## config.mk

```make
export PLATFORM = ihp-sg13g2
export DESIGN_NAME = seg7_scan_controller
export DESIGN_NICKNAME = d
export VERILOG_FILES = /design/src/rtl/seg7_pkg.sv /design/src/rtl/seg7_hex_decoder.sv /design/src/rtl/seg7_scan_controller.sv
export SDC_FILE = /design/constraint.sdc
export NUM_CORES = 1
export LEC_CHECK = 0
export ABC_AREA = 1
export BUFFER_PORTS_ARGS = -buffer_cell sg13g2_buf_2
export CAP_MARGIN = 20
export CORE_ASPECT_RATIO = 1.4
export CORE_MARGIN = 18
export CORE_UTILIZATION = 51
export CTS_BUF_LIST = sg13g2_buf_16
export DETAILED_ROUTE_END_ITERATION = 10
export MAX_ROUTING_LAYER = Metal4
export PLACE_DENSITY = 0.8
export SLEW_MARGIN = 0
export SYNTH_ARGS = -nofsm -noshare
export SYNTH_HDL_FRONTEND = slang
export SYNTH_HIERARCHICAL = 1
export SYNTH_SLANG_ARGS = --single-unit
```

## constraint.sdc

```tcl
create_clock -name clk -period 1.28 [get_ports clk]
set_input_delay 0.256 -clock clk [delete_from_list [all_inputs] [get_ports clk]]
set_output_delay 0.256 -clock clk [all_outputs]
set_load 0.05 [all_outputs]
```

## src/rtl/seg7_pkg.sv

```systemverilog
// Shared segment types and the hex-to-segment table for the 7-segment scanner.
package seg7_pkg;

    typedef logic [6:0] seg_t;

    localparam seg_t SEG_BLANK = 7'h7F;

    // {g,f,e,d,c,b,a}, active low, common anode
    localparam seg_t SEG_HEX [16] = '{
        7'h40, 7'h79, 7'h24, 7'h30,
        7'h19, 7'h12, 7'h02, 7'h78,
        7'h00, 7'h10, 7'h08, 7'h03,
        7'h46, 7'h21, 7'h06, 7'h0E
    };

    function automatic seg_t hex2seg(input logic [3:0] nib);
        return SEG_HEX[nib];
    endfunction

endpackage

```

## src/rtl/seg7_hex_decoder.sv

```systemverilog
// Combinational nibble to active-low segment pattern.
module seg7_hex_decoder
    import seg7_pkg::*;
(
    input  logic [3:0] nibble,
    output seg_t       seg
);

    assign seg = hex2seg(nibble);

endmodule

```

## src/rtl/seg7_scan_controller.sv

```systemverilog
// N-digit multiplexed 7-segment driver with leading-zero blanking.
// Define SEG7_DP_EN to add per-digit decimal point input dp and output dp_n.
module seg7_scan_controller
    import seg7_pkg::*;
#(
    parameter int DIGITS   = 4,
    parameter int SCAN_DIV = 50000
) (
    input  logic                  clk,
    input  logic                  rst_n,
    input  logic [4*DIGITS-1:0]   value,
    input  logic                  load,
    input  logic                  enable,
    input  logic                  lz_blank,
`ifdef SEG7_DP_EN
    input  logic [DIGITS-1:0]     dp,
    output logic                  dp_n,
`endif
    output seg_t                  seg_n,
    output logic [DIGITS-1:0]     an_n
);

    localparam int IW = (DIGITS > 1) ? $clog2(DIGITS) : 1;
    localparam int PW = $clog2(SCAN_DIV);
    localparam logic [PW-1:0] PRE_LAST = PW'(SCAN_DIV - 1);
    localparam logic [IW-1:0] IDX_LAST = IW'(DIGITS - 1);

    logic [PW-1:0]         presc_q, presc_d;
    logic [IW-1:0]         idx_q, idx_d;
    logic [4*DIGITS-1:0]   shadow_q, shadow_d;
    seg_t                  seg_q, seg_d;
    logic [DIGITS-1:0]     an_q, an_d;

    logic [DIGITS-1:0]     blank;
    logic                  zeros;
    logic                  cur_blank;
    logic [3:0]            nib;
    seg_t                  hex_seg;

    always_comb begin
        presc_d = presc_q + PW'(1);
        idx_d   = idx_q;
        if (presc_q == PRE_LAST) begin
            presc_d = '0;
            idx_d   = (idx_q == IDX_LAST) ? '0 : idx_q + IW'(1);
        end
    end

    assign shadow_d = load ? value : shadow_q;

    // Walk down from the top digit; a digit is blank while everything above it is zero
    always_comb begin
        zeros = 1'b1;
        blank = '0;
        for (int i = DIGITS - 1; i >= 0; i--) begin
            zeros = zeros & (shadow_q[4*i +: 4] == 4'h0);
            if (i > 0) begin
                blank[i] = lz_blank & zeros;
            end
        end
    end

    always_comb begin
        nib       = 4'h0;
        cur_blank = 1'b0;
        for (int i = 0; i < DIGITS; i++) begin
            if (idx_q == IW'(i)) begin
                nib       = shadow_q[4*i +: 4];
                cur_blank = blank[i];
            end
        end
    end

    seg7_hex_decoder u_dec (
        .nibble (nib),
        .seg    (hex_seg)
    );

    always_comb begin
        an_d  = '1;
        seg_d = SEG_BLANK;
        if (enable) begin
            for (int i = 0; i < DIGITS; i++) begin
                if (idx_q == IW'(i)) begin
                    an_d[i] = 1'b0;
                end
            end
            if (!cur_blank) begin
                seg_d = hex_seg;
            end
        end
    end

    always_ff @(posedge clk or negedge rst_n) begin
        if (!rst_n) begin
            presc_q  <= '0;
            idx_q    <= '0;
            shadow_q <= '0;
            seg_q    <= SEG_BLANK;
            an_q     <= '1;
        end else begin
            presc_q  <= presc_d;
            idx_q    <= idx_d;
            shadow_q <= shadow_d;
            seg_q    <= seg_d;
            an_q     <= an_d;
        end
    end

    assign seg_n = seg_q;
    assign an_n  = an_q;

`ifdef SEG7_DP_EN
    logic [DIGITS-1:0] dp_shadow_q, dp_shadow_d;
    logic              dp_q, dp_d;
    logic              dp_cur;

    assign dp_shadow_d = load ? dp : dp_shadow_q;

    always_comb begin
        dp_cur = 1'b0;
        for (int i = 0; i < DIGITS; i++) begin
            if (idx_q == IW'(i)) begin
                dp_cur = dp_shadow_q[i];
            end
        end
        dp_d = !(enable && !cur_blank && dp_cur);
    end

    always_ff @(posedge clk or negedge rst_n) begin
        if (!rst_n) begin
            dp_shadow_q <= '0;
            dp_q        <= 1'b1;
        end else begin
            dp_shadow_q <= dp_shadow_d;
            dp_q        <= dp_d;
        end
    end

    assign dp_n = dp_q;
`endif

endmodule

```

==> impl_metrics.csv, run 1 <==
group,metric,value,unit
timing,fin_skew,3.48,ps
floorplan,core_area,7120,µm²
drt,route.detailed.drc,0,
floorplan,initial_utilization,0.534,
final_layout,diodes,0,
final_layout,area_delta_synth_final,23.5,%
timing,setup_viol,0,
floorplan,taps,0,
power_and_ir_drop,p_leak,184,nW
clocking,clk_latency,160,ps
yosys,ys_seq_elements,45,
timing,fin_crit,1230,ps
job,max_cap_viol_count,0,
yosys,seq_area_frac_synth,0.579,
drt,drt_iter0_drc,76,
drt,wl_per_cell,19.8,µm
clocking,cts_sinks,45,
power_and_ir_drop,ir_worst_vdd,5.30,mV
final_layout,layoutNonFillerInstCount,289,
hold_path,hold_class,"in -> reg",
yosys,ys_warn_count,4,
timing,fmax,0.811,GHz
power_and_ir_drop,powerDensity,782,nW/µm²
yosys,syn_area,3800,µm²
grt,grt-ovfl-total,0,
yosys,synthCells,227,
critical_path,slowest_stage,"dfrbpq_1",
yosys,avgSynthCellArea,16.8,µm²
clocking,clock_path_buffers,2,
clocking,cts.clk_slew.worst_paths,20,ps
drt,final_antenna_net_count,0,
timing,slew_headroom,0.874,
critical_path,cp_top_family,"simple AND/OR/NAND/NOR gates",
critical_path,crit_path_cell_trace,"inv_1 -> nor2_2 -> buf_1 -> a22oi_1 -> nand2_2 -> nand2_2 -> nand2_1 -> nand2_2 -> o21ai_1 -> nor2_1",
critical_path,crit_arrival,1270,ps
critical_path,worstPathRequired,1310,ps
timing,worst_slew_pin_slew,317,ps
critical_path,crit_type,"reg -> reg",
clocking,cts_buffers,9,
clocking,cts_tree,"done",
final_layout,nets,309,
floorplan,die_area,15100,µm²
yosys,synth_ff_type,"dfrbpq_1",
final_layout,final_util,0.659,
drt,first_pass_iters,4,
final_layout,drive_gt1_frac,0.239,
yosys,syn_nets,248,
drt,routed_wl,5.71,mm
grt,grt_max_degree,9,
placed_design,gp_congestion,0.618,
critical_path,critical_path_buf_inv_count,2,
power_and_ir_drop,total_power,3.67,mW
drt,route.vias.total,1624,
critical_path,worst_setup_path_end_kind,"register",
grt,grt_pass1_vias,1622,
floorplan,rows,26,
floorplan,die_h,138,µm
timing,finalCritPeriodShare,0.964,
floorplan,die_w,109,µm
clocking,cts-htree-levels,3,
timing,final-hold-violation-count,0,
clocking,cts.hold.buffers_added,0,
final_layout,mostFrequentLayoutCells,"dfrbpq_1 (43), inv_1 (36), buf_2 (34), nand2_1 (29), nor2_1 (21)",
critical_path,reg2reg_slack,50,ps
final_layout,final_common_cell,"dfrbpq_1",
grt,grtUsageTotal,0.0783,
critical_path,max_stage_delay,250,ps
critical_path,crit_fanout,7,
timing,drv_fanout,0,
drt,viasPerCell,5.62,
clocking,ctsRootBufferMaster,"buf_16",
critical_path,critPathMostFrequentCell,"nand2_2",
run_status,status,"finished clean",
timing,maxSlewViolCount,0,
placed_design,dp_hpwl,4.19,mm
grt,antenna_found_initial,0,
placed_design,port_buffers,31,
floorplan,io-pin-count,32,
critical_path,start_kind,"register",
grt,grt_pass1_wl,9.32,mm
timing,rsz0062_at_grt,"true",
yosys,synth_cell_type_count,25,
placed_design,dp_cells,274,
==> state kept, by name (all words and copies together) (netlist names) <==
| signal | flops |
|---|---|
| an_n | 4 |
| idx_q | 2 |
| presc_q | 16 |
| seg_n | 7 |
| shadow_q | 16 |
==> Yosys cell counts, drive strengths merged (5+ instances only) <==
| cell | count | area, µm² |
|---|---|---|
| dfrbpq | 45 | 2200 |
| nand2 | 37 | 287 |
| inv | 36 | 209 |
| nor2 | 26 | 192 |
| o21ai | 16 | 145 |
| nor3 | 14 | 156 |
| nand3 | 12 | 109 |
| mux2 | 8 | 145 |
| nor2b | 6 | 58.1 |
| a21oi | 5 | 45.4 |
| a22oi | 5 | 54.2 |
| xnor2 | 5 | 72.6 |
==> logic make-up (layout without fill, tap and decap cells) <==
family | Yosys count | in the layout | synth area share
buffers and inverters | 40 | 102 | 0.0625
DFF | 45 | 45 | 0.579
and+or+nand+nor | 100 | 100 | 0.226
muxes | 8 | 8 | 0.0382
xor gates and xnor gates | 7 | 7 | 0.0267
AOI/OAI and AO/OA | 27 | 27 | 0.0677
==> path summary, 6_finish.rpt <==
| check | from | to | cells after the start |
|---|---|---|---|
| min in group asynchronous | rst_n | presc_q[12] | 1 |
| hold / removal | value[15] | shadow_q[15] | 3 |
| max in group asynchronous | rst_n | presc_q[11] | 3 |
| setup reg to reg | idx_q[1] | seg_n[6] | 10 |
| setup / recovery | idx_q[1] | seg_n[6] | 10 |
| hold reg to reg | presc_q[0] | presc_q[1] | 1 |
==> area by class of cell <==
type                    instances  area, µm²
flip-flops and latches         45       2210
clock inverters                 3       16.3
inverters                      36        209
multi-input cells             142       1390
clock buffers                   9        408
fillers                       345       2430
repair buffers                 54        468
==> per-stage QoR <==
step | hold slack, ps | TNS, ps | area [µm²] | setup WS, ps
6_report | 260 | 0 | 4700 | 46.5
3_5_place_dp | 252 | -0.0229 | 4210 | -0.0229
2_1_floorplan | 244 | -196 | 3810 | -120
5_1_grt | 256 | -326 | 4700 | -87.9
4_1_cts | 252 | 0 | 4660 | 8.63
3_3_place_gp | 250 | 0 | 4210 | 62.2
==> tightest hold or removal path: stages <==
cell and delay (ps):
buf_2 60, nand2_1 30, o21ai_1 40
==> report_power, final <==
group / switching (mW) / internal (mW) / total [mW]
Sequential: 0.0222 / 1.97 / 1.99
Clock: 0.408 / 1.03 / 1.43
Combinational: 0.155 / 0.0947 / 0.249
Total: 0.584 / 3.09 / 3.67
==> routing by layer <==
metal / vias to the layer above / track usage / wire, µm / part of all wire
Metal2: 690 / 0.155 / 3220 / 0.56
Metal5: - / - / 0 / 0
Metal3: 42 / 0.0798 / 2340 / 0.41
Metal1: 892 / - / - / -
Metal4: 0 / 0 / 155 / 0.027
==> what timing repair did <==
item	in CTS	in global routing
setup buffers	1	2
pin swaps	1	0
endpoints found under the setup margin	6	10
gates cloned	0	0
gates resized for setup	1	8
hold endpoints to repair	0	0
(Power assumes the default switching activity.)
==> run 2, diff against run 1 <==
--- a/config.mk
+++ b/config.mk
@@ -8,7 +8,7 @@
 export ABC_AREA = 1
 export BUFFER_PORTS_ARGS = -buffer_cell sg13g2_buf_2
 export CAP_MARGIN = 20
-export CORE_ASPECT_RATIO = 1.4
+export CORE_ASPECT_RATIO = 1.25
 export CORE_MARGIN = 18
 export CORE_UTILIZATION = 51
 export CTS_BUF_LIST = sg13g2_buf_16
==> constraint.sdc (replaced) <==
create_clock -name clk -period 1.28 [get_ports clk]
set_input_delay 0.256 -clock clk [delete_from_list [all_inputs] [get_ports clk]]
set_output_delay 0.256 -clock clk [all_outputs]
set_load 0.005 [all_outputs]
==> run 2 against run 1 <==
The flow now finishes with violations (setup timing). Sequential power about the same. Clock power about the same. Cell count increased by 2.8%. Combinational power shrank 17%.
==> impl_metrics.csv, run 2 (same netlist as run 1, synthesis figures left out) <==
group,metric,value,unit
clocking,cts-htree-levels,3,
critical_path,worst_setup_path_end_kind,"register",
floorplan,core_area,7260,µm²
final_layout,final_common_cell,"dfrbpq_1",
critical_path,crit_type,"reg -> reg",
clocking,clock_path_buffers,2,
timing,drv_fanout,0,
clocking,cts.hold.buffers_added,0,
critical_path,worstPathRequired,1320,ps
timing,fmax,0.773,GHz
floorplan,die_area,15000,µm²
power_and_ir_drop,p_leak,189,nW
final_layout,nets,313,
floorplan,die_h,133,µm
clocking,cts_sinks,45,
run_status,violations,"setup timing",
timing,slew_headroom,0.867,
drt,routed_wl,5.71,mm
drt,final_antenna_net_count,0,
drt,route.detailed.drc,0,
timing,maxSlewViolCount,0,
floorplan,rows,25,
job,max_cap_viol_count,0,
grt,grt_pass1_vias,1636,
critical_path,crit_arrival,1340,ps
drt,dr_wl_metal4,113,µm
timing,setup_ws,-13.9,ps
power_and_ir_drop,ir_worst_vdd,4.87,mV
final_layout,drive_gt1_frac,0.226,
timing,fin_crit,1290,ps
run_status,status,"finished, violations left",
timing,setup_viol,2,
drt,first_pass_iters,4,
grt,grtUsageTotal,0.0763,
timing,holdWs,262,ps
hold_path,hold_class,"in -> reg",
clocking,cts.clk_slew.worst_paths,20,ps
critical_path,start_kind,"register",
placed_design,gp_congestion,0.624,
clocking,cts_tree,"done",
final_layout,area_delta_synth_final,24.6,%
drt,drt-metal2-wl,3.15,mm
drt,top_layer,"Metal4",
drt,route.vias.total,1608,
timing,fin_skew,1.21,ps
placed_design,dp_hpwl,4.22,mm
clocking,cts_buffers,9,
power_and_ir_drop,total_power,3.65,mW
floorplan,initial_utilization,0.524,
timing,final-hold-violation-count,0,
drt,wl_per_cell,19.2,µm
placed_design,port_buffers,31,
power_and_ir_drop,powerDensity,770,nW/µm²
clocking,ctsRootBufferMaster,"buf_16",
timing,rsz0062_at_grt,"true",
timing,finalCritPeriodShare,1.01,
drt,wl_metal3,2.45,mm
timing,worst_slew_pin_slew,333,ps
placed_design,place_ws,-13.7,ps
grt,antenna_found_initial,0,
final_layout,mostFrequentLayoutCells,"dfrbpq_1 (42), inv_1 (40), buf_2 (32), nand2_1 (29), buf_1 (25)",
grt,grt_pass1_wl,9.17,mm
grt,grt_max_degree,9,
final_layout,diodes,0,
drt,viasPerCell,5.41,
clocking,clk_latency,160,ps
drt,drt_iter0_drc,106,
floorplan,die_w,113,µm
floorplan,taps,0,
floorplan,io-pin-count,32,
grt,grt-ovfl-total,0,
critical_path,crit_fanout,3,
-- run 2: cell types whose count changed in the layout (fill, tap and decap cells not counted) --
cell,previous run,this run
dfrbpq_2,2,3
buf_1,18,25
inv_1,36,40
buf_4,2,1
buf_2,34,32
dfrbpq_1,43,42
-- run 2: per-stage QoR --
stage	area [µm²]	cells	utilization	setup TNS, ps
after global placement	4200	274	0.579	0
after detailed placement	4200	274	0.579	-15.2
after CTS	4660	291	0.643	0
final	4740	297	0.653	-18.4
after floorplan	3810	227	-	-196
after global routing	4740	297	0.653	-450
-- run 2: power breakdown --
part | internal, mW | switching (mW)
registers | 1.97 | 0.0213
logic | 0.0924 | 0.113
clock network | 1.04 | 0.418
total | 3.10 | 0.553
-- run 2: worst paths after layout --
check	start	end	slack, ps	cells past startpoint
worst min register to register	presc_q[1]	presc_q[1]	280	1
max in group asynchronous	rst_n	an_n[0]	650	2
min in group asynchronous	rst_n	seg_n[6]	520	2
worst max-delay path	presc_q[1]	presc_q[13]	-10	9
worst max register to register	presc_q[1]	presc_q[13]	-10	9
worst min-delay path	value[2]	shadow_q[2]	260	3
-- run 2: final cells by class --
| class | count | area (µm²) |
|---|---|---|
| Fill cell | 361 | 2520 |
| Sequential cell | 45 | 2210 |
| Multi-Input combinational cell | 142 | 1390 |
| Timing Repair Buffer | 58 | 486 |
| Clock buffer | 9 | 408 |
| Inverter | 36 | 209 |
| Clock inverter | 7 | 38.1 |
-- run 2: worst max-delay path, stage by stage (launching register included) --
cell,delay [ps]
dfrbpq_2,190
nand2_2,80
nor3_2,120
nand4_1,160
nor3_2,140
nand3_1,140
nor3_2,150
buf_2,120
buf_1,60
nor2b_1,30
-- run 2: routing by layer --
metal,track usage,vias up
Metal1,-,902
Metal2,0.140,683
Metal3,0.0861,23
Metal4,0,0
Metal5,-,-
-- run 2: timing repair --
item	CTS	global route
setup buffers	1	6
cloned	0	0
pin swaps	1	6
gates resized for setup	0	10
setup endpoints to repair	3	10
hold endpoints to repair	0	0
==> run 3, diff against run 2 <==
--- a/config.mk
+++ b/config.mk
@@ -15,6 +15,7 @@
 export DETAILED_ROUTE_END_ITERATION = 10
 export MAX_ROUTING_LAYER = Metal4
 export PLACE_DENSITY = 0.8
+export SETUP_SLACK_MARGIN = 0.4
 export SLEW_MARGIN = 0
 export SYNTH_ARGS = -nofsm -noshare
 export SYNTH_HDL_FRONTEND = slang
==> run 3 against run 2 <==
The run now ends clean. Maximum frequency increased by 1.7%. Via count increased by 10%. Sequential cell count unchanged. Global-route usage increased by 0.66 points. Hold slack got worse by 1.9 ps. Non-clock buffer count increased by 37. Largest cell class unchanged. Clock power about the same. Critical path depth unchanged. Wire length increased by 19%. Die area unchanged.
==> impl_metrics.csv, run 3 (same netlist as run 1, synthesis figures left out) <==
group,metric,value,unit
run_status,status,"finished clean",
drt,route.detailed.drc,0,
drt,final_antenna_net_count,0,
drt,route.vias.total,1770,
final_layout,area_delta_synth_final,37.9,%
critical_path,worstPathRequired,1320,ps
timing,slew_headroom,0.910,
timing,drv_fanout,0,
final_layout,mostFrequentLayoutCells,"buf_1 (49), buf_2 (41), dfrbpq_1 (38), inv_1 (31), nand2_1 (19)",
power_and_ir_drop,power_switching,0.579,mW
clocking,ctsRootBufferMaster,"buf_16",
drt,wl_metal3,2.63,mm
final_layout,nets,350,
final_layout,final_util,0.723,
timing,fin_crit,1270,ps
clocking,cts_buffers,9,
floorplan,core_area,7260,µm²
timing,rsz0062_at_grt,"true",
final_layout,layoutNonFillerInstCount,334,
floorplan,initial_utilization,0.524,
power_and_ir_drop,total_power,3.70,mW
final_layout,drive_gt1_frac,0.359,
clocking,cts_sinks,45,
timing,tns,0,ps
power_and_ir_drop,internal-power,3.12,mW
timing,fin_skew,2.69,ps
grt,grt_pass1_wl,9.81,mm
clocking,clk_latency,160,ps
floorplan,die_area,15000,µm²
power_and_ir_drop,p_leak,166,nW
timing,finalCritPeriodShare,0.994,
drt,wl_per_cell,20.4,µm
grt,grt-ovfl-total,0,
grt,grtUsageTotal,0.0829,
critical_path,worst_setup_path_end_kind,"register",
floorplan,die_w,113,µm
timing,setup_viol,0,
drt,first_pass_iters,4,
power_and_ir_drop,powerDensity,704,nW/µm²
critical_path,crit_arrival,1310,ps
power_and_ir_drop,swShare,0.157,
power_and_ir_drop,p_comb_frac,0.066,
final_layout,diodes,0,
placed_design,placed_area,4270,µm²
timing,maxSlewViolCount,0,
drt,dr_wl_metal4,295,µm
power_and_ir_drop,ir_worst_vdd,23.3,mV
timing,holdWs,260,ps
hold_path,hold_class,"in -> reg",
grt,grt_max_degree,9,
drt,drt_iter0_drc,105,
grt,antenna_found_initial,0,
timing,setup_ws,8.21,ps
final_layout,stdcell_area,5250,µm²
clocking,cts_tree,"done",
critical_path,crit_type,"reg -> reg",
drt,routed_wl,6.81,mm
clocking,cts-htree-levels,3,
placed_design,gp_congestion,0.603,
power_and_ir_drop,seqPwrFrac,0.538,
critical_path,crit_fanout,3,
placed_design,port_buffers,31,
placed_design,dp_cells,274,
timing,fmax,0.786,GHz
clocking,clock_path_buffers,2,
clocking,cts.hold.buffers_added,0,
job,max_cap_viol_count,0,
floorplan,die_h,133,µm
power_and_ir_drop,pwr-share-clk,0.396,
placed_design,place_ws,37.2,ps
critical_path,start_kind,"register",
floorplan,taps,0,
floorplan,io-pin-count,32,
final_layout,final_common_cell,"buf_1",
clocking,cts.clk_slew.worst_paths,20,ps
drt,viasPerCell,5.30,
timing,final-hold-violation-count,0,
floorplan,rows,25,
placed_design,dp_hpwl,4.39,mm
timing,worst_slew_pin_slew,226,ps
grt,grt_pass1_vias,1607,
drt,drt-metal2-wl,3.88,mm
==> run 3: repair_timing <==
action | in CTS | in global routing
cloned | 0 | 0
setup buffers | 9 | 35
gates resized for setup | 19 | 31
pin swaps | 3 | 30
setup endpoints to repair | 19 | 21
==> run 3: critical path: stages (launching register included) <==
cell,delay (ps)
dfrbpq_2,190
inv_4,30
nor3_2,110
nand4_1,170
nor3_2,120
nand3_1,130
buf_1,100
buf_2,80
o21ai_1,100
nor2b_1,120
==> run 3: power groups by stage <==
| stage | combinational [mW] | sequential [mW] | clock [mW] |
|---|---|---|---|
| 2_1_floorplan | 0.123 | 1.99 | 0 |
| 3_3_place_gp | 0.207 | 2.00 | 0 |
| 3_5_place_dp | 0.212 | 2.00 | 0 |
| 4_1_cts | 0.215 | 1.99 | 1.48 |
| 5_1_grt | 0.270 | 1.99 | 1.54 |
| 6_report | 0.245 | 1.99 | 1.46 |
==> run 3: final timing paths <==
check | slack [ps] | from | cells past startpoint | end
worst max-delay path | 8 | presc_q[2] | 9 | presc_q[13]
max in group asynchronous | 600 | rst_n | 3 | shadow_q[3]
min in group asynchronous | 340 | rst_n | 1 | seg_n[3]
worst min register to register | 290 | presc_q[7] | 1 | presc_q[7]
worst max register to register | 8 | presc_q[2] | 9 | presc_q[13]
worst min-delay path | 260 | value[2] | 3 | shadow_q[2]
==> run 3: layout make-up <==
cell class | count | area (µm²)
Fill cell | 324 | 2010
Multi-Input combinational cell | 142 | 1510
Clock inverter | 7 | 38.1
Sequential cell | 45 | 2220
Clock buffer | 9 | 408
Timing Repair Buffer | 95 | 836
Inverter | 36 | 240
==> run 3: routing by layer <==
| metal | share of wire | global-route usage | up-vias |
|---|---|---|---|
| Metal1 | - | - | 978 |
| Metal5 | 0 | - | - |
| Metal4 | 0.043 | 0.00219 | 0 |
| Metal2 | 0.57 | 0.164 | 749 |
| Metal3 | 0.39 | 0.0829 | 43 |
